$ cat src/rtl/mem_arbiter.sv
// mem_arbiter: two-client round-robin arbiter sharing one single-port BRAM.
// Client A and client B issue valid/ready requests. The winner drives the
// memory directly in the same cycle. A read is answered by a one-cycle
// rsp_valid strobe, and its data comes straight from the memory output.
module mem_arbiter #(
    parameter int RAM_WIDTH     = 32,
    parameter int RAM_ADDR_BITS = 9
) (
    input  logic                     clock,
    input  logic                     reset_n,
    // client A
    input  logic                     a_req_valid,
    output logic                     a_req_ready,
    input  logic                     a_req_write,
    input  logic [RAM_ADDR_BITS-1:0] a_req_addr,
    input  logic [RAM_WIDTH-1:0]     a_req_wdata,
    output logic                     a_rsp_valid,
    output logic [RAM_WIDTH-1:0]     a_rsp_rdata,
    // client B
    input  logic                     b_req_valid,
    output logic                     b_req_ready,
    input  logic                     b_req_write,
    input  logic [RAM_ADDR_BITS-1:0] b_req_addr,
    input  logic [RAM_WIDTH-1:0]     b_req_wdata,
    output logic                     b_rsp_valid,
    output logic [RAM_WIDTH-1:0]     b_rsp_rdata,
    // memory side
    output logic                     ram_enable,
    output logic                     write_enable,
    output logic [RAM_ADDR_BITS-1:0] address,
    output logic [RAM_WIDTH-1:0]     input_data,
    input  logic [RAM_WIDTH-1:0]     output_data
);

    typedef enum logic [1:0] {
        GRANT_NONE = 2'd0,
        GRANT_A    = 2'd1,
        GRANT_B    = 2'd2
    } grant_e;

    grant_e w_grant;
    logic   r_last_grant_b;   // 1: B won the most recent granted cycle
    logic   r_a_rsp_valid;
    logic   r_b_rsp_valid;

    // Pick the winner: a lone requester always wins, and under contention the client that did not go last wins.
    always_comb begin
        w_grant = GRANT_NONE;
        if (!reset_n) begin
            w_grant = GRANT_NONE;
        end else if (a_req_valid && b_req_valid) begin
            w_grant = r_last_grant_b ? GRANT_A : GRANT_B;
        end else if (a_req_valid) begin
            w_grant = GRANT_A;
        end else if (b_req_valid) begin
            w_grant = GRANT_B;
        end else begin
            w_grant = GRANT_NONE;
        end
    end

    // Route the winner to the memory and raise its ready. The A fields stay on the bus when idle.
    always_comb begin
        a_req_ready  = 1'b0;
        b_req_ready  = 1'b0;
        ram_enable   = 1'b0;
        write_enable = 1'b0;
        address      = a_req_addr;
        input_data   = a_req_wdata;
        case (w_grant)
            GRANT_A: begin
                a_req_ready  = 1'b1;
                ram_enable   = 1'b1;
                write_enable = a_req_write;
            end
            GRANT_B: begin
                b_req_ready  = 1'b1;
                ram_enable   = 1'b1;
                write_enable = b_req_write;
                address      = b_req_addr;
                input_data   = b_req_wdata;
            end
            default: begin
                a_req_ready  = 1'b0;
                b_req_ready  = 1'b0;
                ram_enable   = 1'b0;
                write_enable = 1'b0;
            end
        endcase
    end

    // Remember who was granted last. Reset points at B, so A wins the first contended cycle.
    always_ff @(posedge clock or negedge reset_n) begin
        if (!reset_n) begin
            r_last_grant_b <= 1'b1;
        end else begin
            case (w_grant)
                GRANT_A: r_last_grant_b <= 1'b0;
                GRANT_B: r_last_grant_b <= 1'b1;
                default: r_last_grant_b <= r_last_grant_b;
            endcase
        end
    end

    // Single-cycle response strobe for an accepted read. It lines up with the BRAM's one-cycle latency.
    always_ff @(posedge clock or negedge reset_n) begin
        if (!reset_n) begin
            r_a_rsp_valid <= 1'b0;
            r_b_rsp_valid <= 1'b0;
        end else begin
            r_a_rsp_valid <= (w_grant == GRANT_A) && !a_req_write;
            r_b_rsp_valid <= (w_grant == GRANT_B) && !b_req_write;
        end
    end

    assign a_rsp_valid = r_a_rsp_valid;
    assign b_rsp_valid = r_b_rsp_valid;
    assign a_rsp_rdata = output_data;
    assign b_rsp_rdata = output_data;

endmodule

$ cat config.mk
export PLATFORM = asap7
export DESIGN_NAME = mem_arbiter
export DESIGN_NICKNAME = d
export VERILOG_FILES = /design/src/rtl/mem_arbiter.sv
export SDC_FILE = /design/constraint.sdc
export NUM_CORES = 1
export LEC_CHECK = 0
export ABC_AREA = 1
export BUFFER_PORTS_ARGS = -buffer_cell BUFx4_ASAP7_75t_R
export CAP_MARGIN = 5
export CORE_UTILIZATION = 28
export CORNER = BC
export CTS_CLUSTER_DIAMETER = 20
export DETAILED_ROUTE_END_ITERATION = 12
export PLACE_DENSITY = 0.68
export SYNTH_ARGS = -nofsm -noshare
export SYNTH_HDL_FRONTEND = slang
export SYNTH_SLANG_ARGS = --single-unit
$ cat constraint.sdc
# times in ps, capacitances in fF
create_clock -name clock -period 480 [get_ports clock]
set_clock_uncertainty 15 [all_clocks]
set_input_delay 120 -clock clock [delete_from_list [all_inputs] [get_ports clock]]
set_output_delay 120 -clock clock [all_outputs]
set_load 2 [all_outputs]
==> out/qor.csv, run 1 <==
metric;value;unit
status;finished, final reports clean;
First-pass DRT Iterations;2;
Slew Viols, Final;0;
main combinational cell family by area after synthesis;simple AND/OR/NAND/NOR gates;
DR WL/cell;1.74;um
Reg clk slew, reported paths;7;ps
Max Fclk;2440;MHz
maximum vdd drop;0.981;mV
Crit path top cell by count;BUFx4;
nets;417;
number of synthesized register bits;3;
WL M4;77;um
Critical Path Start Type;input pin;
setup TNS;0;ps
Crit Path Max Fanout;41;
sequential element share of the synthesized area;0.0472;
core area;84.8;sq um
Clk Latency, worst-skew pair;25;ps
H-Tree Depth;1;
Clock Sinks;3;
clock buffer depth;2;
critical setup path kind;input pin to output pin;
Yosys top cell area share;0.273;
first-pass GRT wire length;1.01;mm
layout cell share with drive strength beyond 1;0.507;
P&R area growth vs syn;45.6;%
PwrDens;3840;mW/mm^2
grt M2 use;0.125;
Hold Buf Count CTS;0;
RSZ-0062 raised after global routing;no;
Worst path slowest cell;NOR3x1;
vias in the first global route;2213;
Final Hold Vio Count;0;
Worst Tran Pin Value;114;ps
XOR/XNOR Fraction of Synth Area;0;
Finished Cell Area;35.1;sq um
die area;127;sq um
CTS tree;done;
M3 wire length;236;um
# IOs;231;
Starting DRT DRC Count;25;
Hold WC Path Type;flop to flop;
post_cts resized;0;
ranking of synthesized cells by area;NOR3x1 (27%), AOI21x1 (20%), BUFx2 (19%), NOR2x1 (16%), BUFx3 (5.8%);
CP Cell Sequence;BUFx4, NAND2x2, BUFx6f, NOR3x1, NOR2x1, BUFx4;
average cell area after synthesis;0.105;sq um
Post-Syn Instances;229;
Lkg Pwr;19.6;nW
DP Area;34.8;sq um
Initial Utilization;0.284;
overall routing resource usage;0.0607;
Yosys top cell by area;NOR3x1;
GR Util M3;0.0989;
max_slew headroom;0.645;
# DRC;0;
width of the chip;11.3;um
final-report setup violation count;0;
post-route ant nets;0;
total grt overflow;0;
simple-gate portion of the synthesized area;0.476;
Max Cap Viol;0;
CTS buffer count;3;
post-synthesis cell type count;14;
Top Family by Delay on Critical Path;buffers and inverters;
Buf+Inv Stages, Crit Path;3;
via count;2092;
required time worst endpoint;345;ps
die height;11.3;um
Worst setup EP type;output pin;
fin crit period;409;ps
largest net degree at the start of global routing;42;
number of vias per cell;5.75;
GR Util M4;0.0249;
Routability Congestion;0.514;
Antenna diodes;0;
M2 Wirelength;212;um
Worst path max stage delay;30;ps
input/output buffers;134;
Adder-Cell Fraction of Synth Area;0;
global route hottest layer;M2;
Final period util;0.853;
Rows;34;
worst path arrival time;274;ps
Root Buffer;BUFx2;
YS warnings;1;
post-CTS setup buffer count;0;
Syn Std Cell Area;24.1;sq um
post-synthesis compound-gate area fraction;0.208;
hpwl dp;530;um
final wirelength;634;um
[final cells by class]
class | instances | area (sq um)
Fill cell | 456 | 49.7
Multi-Input combinational cell | 137 | 16.5
Timing Repair Buffer | 141 | 14.6
Tap cell | 68 | 1.98
Sequential cell | 3 | 1.14
Inverter | 8 | 0.365
Clock buffer | 4 | 0.292
Tie cell | 3 | 0.131
[cell usage in the layout, fill, tap and decap left out, types with 2 or more instances in the layout]
cell / n
AOI21x1: 41
NAND3x1: 2
BUFx4: 134
NOR2x1: 43
NAND2x1: 4
BUFx2: 4
INVx1: 7
DFFASRHQNx1: 3
TIEHIx1: 3
OAI21x1: 2
BUFx6f: 6
NOR3x1: 41
NAND2x2: 2
[cell usage after synthesis, drive strengths merged]
cell type	instances
DFFASRHQN	3
TIEHI	1
NOR3	41
AOI21	41
AND2	1
BUF	80
INV	8
NOR2	44
NAND2	6
NAND3	2
OAI21	2
[state kept, by name, indices dropped and copies added (netlist names)]
| register | flops |
|---|---|
| b_rsp_valid | 1 |
| r_last_grant_b | 1 |
| a_rsp_valid | 1 |
[final timing paths]
path	end	startpoint	depth (start not counted)	slack, ps
max reg2reg	b_rsp_valid	r_last_grant_b	5	319
min	r_last_grant_b	r_last_grant_b	1	34
min reg2reg	r_last_grant_b	r_last_grant_b	1	34
min in group asynchronous	b_rsp_valid	reset_n	1	79
max in group asynchronous	r_last_grant_b	reset_n	1	353
max	input_data[4]	reset_n	6	71
[per-layer routing]
metal  up-vias  part of all wire
M5          37              0.16
M1         814                 -
M4         142              0.12
M7           -                 0
M3         153              0.37
M2         946              0.33
M6           0            0.0063
[cells by family after synthesis]
family	after synthesis
DFF	3
other	1
and+or+nand+nor	94
AOI/OAI and AO/OA	43
buffers and inverters	88
[where the power goes]
group          leakage [nW]  switching (W)  internal [W]   total (W)
Clock                 0.174     0.00000486     0.0000109   0.0000157
Sequential            0.323    0.000000940    0.00000730  0.00000824
Combinational          19.1      0.0000523     0.0000584    0.000111
Total                  19.6      0.0000581     0.0000765    0.000135
[stage by stage]
stage	hold WS [ps]	worst slack (ps)	power [W]	util	instances
finish	33.9	70.6	0.000135	0.414	364
global route	36.7	71.8	0.000141	0.414	364
CTS	34.0	80.2	0.000136	0.414	364
detailed placement	33.8	80.1	0.000120	0.411	360
global placement	33.6	80.0	0.000120	0.411	360
floorplan	29.0	149	0.0000805	-	231
[worst register-to-register path, delay by kind of cell, from the launching register on]
family / cells / stage delay [ps]
flops: 1 / 55
simple gates: 3 / 39
buf+inv: 2 / 38
No activity file was read; power rests on OpenSTA's default activity.
==> inputs of run 2 (changes only) <==
Settings changed: ABC_AREA 1 to not set, PLACE_DENSITY 0.68 to 0.77.
==> out/qor.csv, run 2 <==
metric;value;unit
Max Cap Viol;0;
post_cts resized;0;
Crit path top cell by count;BUFx4;
Clock Sinks;3;
max_slew headroom;0.731;
maximum vdd drop;0.672;mV
Antenna diodes;0;
# DRC;0;
WL M4;105;um
Buf+Inv Stages, Crit Path;3;
Final Hold Vio Count;0;
required time worst endpoint;345;ps
P&R area growth vs syn;54.0;%
Routability Congestion;0.517;
Pwr Total;0.000122;W
input/output buffers;134;
CP Cell Sequence;BUFx4, AND2x4, OAI21x1, BUFx3, AO21x2, BUFx4;
Worst setup EP type;output pin;
Max Used Layer;M6;
First-pass DRT Iterations;4;
Worst Tran Pin Value;86.2;ps
post-route ant nets;0;
Yosys top cell by area;BUFx2;
Top Family by Delay on Critical Path;buffers and inverters;
DR WL/cell;1.86;um
PwrDens;4390;mW/mm^2
ranking of synthesized cells by area;BUFx2 (29%), OA211x2 (27%), AO21x2 (22%), DFFASRHQNx1 (6.3%), BUFx6f (3.2%);
Crit Path Max Fanout;43;
post-synthesis cell type count;19;
largest net degree at the start of global routing;45;
status;finished, final reports clean;
vias in the first global route;1936;
sequential element share of the synthesized area;0.0633;
register area;1.14;sq um
Clk Latency, worst-skew pair;25;ps
Worst path depth;6;
total grt overflow;0;
critical setup path kind;input pin to output pin;
Initial Utilization;0.289;
M3 wire length;193;um
number of vias per cell;6.28;
final wirelength;568;um
commonest non-fill, non-tap cells in the layout;BUFx4 (134), OA211x2 (42), AO21x2 (39), INVx1 (6), BUFx2 (4);
CTS tree;done;
YS warnings;1;
RSZ-0062 raised after global routing;no;
CTS buffer count;3;
Reg clk slew, reported paths;7;ps
worst path arrival time;273;ps
fill count;307;
number of synthesized register bits;3;
dominant synthesized flop cell;DFFASRHQNx1;
most numerous cell in the Yosys netlist;BUFx2;
nets;369;
first-pass GRT wire length;836;um
Lkg Pwr;18.3;nW
overall routing resource usage;0.0634;
commonest non-fill, non-tap cell in the layout;BUFx4;
die area;100;sq um
Syn Std Cell Area;18.0;sq um
Synth async-reset ratio;1.00;
Worst path slowest cell;AND2x4;
Hold Buf Count CTS;0;
Critical Path Start Type;input pin;
Root Buffer;BUFx2;
clock buffer depth;2;
layout cell share with drive strength beyond 1;0.919;
r2r worst-path depth;3;
area of the multi-input gates;10.1;sq um
Rows;29;
width of the chip;10.0;um
H-Tree Depth;1;
Worst path max stage delay;31;ps
Slew Viols, Final;0;
Final period util;0.850;
top cells by count, synth;BUFx2 (72), OA211x2 (42), AO21x2 (39);
average cell area after synthesis;0.0967;sq um
Yosys top cell area share;0.292;
hpwl dp;471;um
Max Fclk;2450;MHz
M2 Wirelength;184;um
Post-Syn Instances;186;
# IOs;231;
fin crit period;408;ps
die height;10.0;um
final-report setup violation count;0;
setup TNS;0;ps
via count;1923;
hold_ws;68.7;ps
Hold Path Depth;2;
core area;62.2;sq um
Hold WC Path Type;flop to flop;
Starting DRT DRC Count;50;
post-CTS setup buffer count;0;
run 2: changes by cell type after synthesis, sizes merged, moves of 3 or more:
cell	change
AO21	+41
NAND2	-5
AOI21	-41
NOR2	-43
OA211	+42
NOR3	-41
OA21	+3
run 2: worst min-delay path, stage by stage (launching register included):
cell and delay [ps]:
DFFASRHQNx1 66, INVx1 10, OA21x2 18
run 2: power by group:
part / leakage, nW / total (W) / internal, W / switching [W]
Clock: 0.174 / 0.0000158 / 0.0000109 / 0.00000493
Combinational: 17.8 / 0.0000949 / 0.0000623 / 0.0000326
Sequential: 0.329 / 0.0000110 / 0.00000794 / 0.00000302
Total: 18.3 / 0.000122 / 0.0000811 / 0.0000406
run 2: layout make-up:
cell class              count  area share
repair buffers            137       0.503
inverters                   7      0.0126
tie cells                   3     0.00474
multi-input cells          94       0.367
flip-flops and latches      3      0.0411
well taps                  58      0.0611
clock buffers               4      0.0105
run 2: worst paths after layout:
kind                                start        endpoint  slack, ps
max in group asynchronous         reset_n  r_last_grant_b        353
hold reg to reg            r_last_grant_b  r_last_grant_b         69
hold / removal             r_last_grant_b  r_last_grant_b         69
setup / recovery                  reset_n  input_data[19]         72
min in group asynchronous         reset_n     a_rsp_valid         79
setup reg to reg           r_last_grant_b     a_rsp_valid        313
run 2: cells by family after synthesis:
group,share of synthesized area
buffers and inverters,0.370
AO/OA/AOI/OAI,0.527
AND/OR/NAND/NOR,0.0373
flip-flops,0.0633
other,0.00243
run 2: stage by stage:
step / std cells / setup slack, ps / util / cell area, sq um
final: 306 / 72.1 / 0.445 / 27.7
after global routing: 306 / 67.5 / 0.445 / 27.7
after CTS: 306 / 75.3 / 0.445 / 27.7
after detailed placement: 302 / 75.1 / 0.441 / 27.4
after global placement: 302 / 76.4 / 0.441 / 27.4
after floorplan: 188 / 147 / - / 18.1
run 2: per-layer routing:
metal / track usage / up-vias
M4: 0.0404 / 126
M3: 0.102 / 171
M6: 0.00661 / 0
M5: 0.0511 / 27
M1: - / 721
M2: 0.120 / 878
M7: 0 / -
==> inputs of run 3 (changes only) <==
Clock period 480 ps to 410 ps, I/O delays scaled along.
==> out/qor.csv, run 3 (same netlist as run 2, synthesis figures left out) <==
metric;value;unit
status;finished, final reports clean;
Sequential Power Share;0.092;
r2r worst-path depth;3;
register area;1.14;sq um
hold_ws;61.5;ps
final wirelength;574;um
CTS buffer count;3;
commonest non-fill, non-tap cell in the layout;BUFx4;
# IOs;231;
maximum vdd drop;0.904;mV
Critical Path Start Type;input pin;
Slew Viols, Final;0;
input/output buffers;134;
die height;10.0;um
area of the multi-input gates;10.1;sq um
setup TNS;0;ps
Antenna diodes;0;
largest net degree at the start of global routing;45;
CTS tree;done;
via count;1969;
First-pass DRT Iterations;3;
H-Tree Depth;1;
Worst Tran Pin Value;93.1;ps
commonest non-fill, non-tap cells in the layout;BUFx4 (134), OA211x2 (42), AO21x2 (39), INVx1 (6), BUFx2 (4);
number of vias per cell;6.43;
Hold Buf Count CTS;0;
post-CTS setup buffer count;0;
final-report setup violation count;0;
Final Hold Vio Count;0;
fin crit period;370;ps
P&R area growth vs syn;54.0;%
max_slew headroom;0.709;
Clk Latency, worst-skew pair;25;ps
Final Util;0.445;
Worst setup EP type;output pin;
width of the chip;10.0;um
Starting DRT DRC Count;47;
combinational power share;0.779;
reg-to-reg slack, setup;239;ps
critical setup path kind;input pin to output pin;
PwrDens;5150;mW/mm^2
nets;369;
worst path arrival time;253;ps
vias in the first global route;1944;
Crit Reg-Reg Startpoint;r_last_grant_b;
RSZ-0062 raised after global routing;no;
die area;100;sq um
hpwl dp;470;um
Root Buffer;BUFx2;
required time worst endpoint;293;ps
fill count;306;
Routability Congestion;0.525;
core area;62.2;sq um
DR WL/cell;1.88;um
overall routing resource usage;0.0670;
Pint;0.0000949;W
layout cell share with drive strength beyond 1;0.919;
Sw Share;0.334;
Hold WC Path Type;input pin to async pin;
post_cts resized;0;
post-route ant nets;0;
first-pass GRT wire length;884;um
r2r endpoint;a_rsp_valid;
Lkg Pwr;18.3;nW
# DRC;0;
Max Fclk;2700;MHz
Clock Sinks;3;
Net Switching;0.0000476;W
Final period util;0.903;
Max Cap Viol;0;
Rows;29;
Crit Path Max Fanout;43;
Clk pwr share;0.129;
Initial Utilization;0.289;
clock buffer depth;2;
Reg clk slew, reported paths;7;ps
total grt overflow;0;
==> run 3: worst max-delay path by stage <==
stage / start / end / cells past startpoint
finish: reset_n / input_data[13] / 6
global route: a_req_valid / input_data[13] / 6
CTS: reset_n / input_data[19] / 6
detailed placement: reset_n / input_data[16] / 6
global placement: reset_n / input_data[20] / 6
floorplan: b_req_valid / address[0] / 4
==> run 3: power by group through the flow <==
| stage | Clock, W | Sequential, W | Combinational (W) |
|---|---|---|---|
| 3_5_place_dp | 0 | 0.0000132 | 0.000112 |
| 5_1_grt | 0.0000193 | 0.0000135 | 0.000115 |
| 6_report | 0.0000184 | 0.0000131 | 0.000111 |
| 2_1_floorplan | 0 | 0.00000978 | 0.0000800 |
| 3_3_place_gp | 0 | 0.0000133 | 0.000111 |
| 4_1_cts | 0.0000187 | 0.0000131 | 0.000112 |
==> run 3: per-layer routing <==
layer	GRT usage	share of wire	wire length (um)
M2	0.128	0.30	174
M3	0.116	0.38	216
M4	0.0347	0.18	102
M5	0.0506	0.13	76
M6	0.00661	0.0070	4
M7	0	0	0
==> run 3: worst max-delay path, stage by stage <==
cell	delay, ps
BUFx4	20
AND2x4	32
OAI21x1	15
BUFx3	28
AO21x2	25
BUFx4	19
==> run 3: stage by stage <==
stage               setup slack [ps]  instance area, sq um  cells   power, W
global route                    32.9                  27.7    306   0.000148
global placement                45.1                  27.4    302   0.000125
finish                          39.9                  27.7    306   0.000142
floorplan                        112                  18.1    188  0.0000898
detailed placement              43.0                  27.4    302   0.000125
CTS                             42.9                  27.7    306   0.000144
==> run 3: cell type report <==
type	count	share of cell area
timing repair buffer	137	0.503
multi-input combinational	94	0.367
tap	58	0.0611
sequential	3	0.0411
inverter	7	0.0126
clock buffer	4	0.0105
tie	3	0.00474
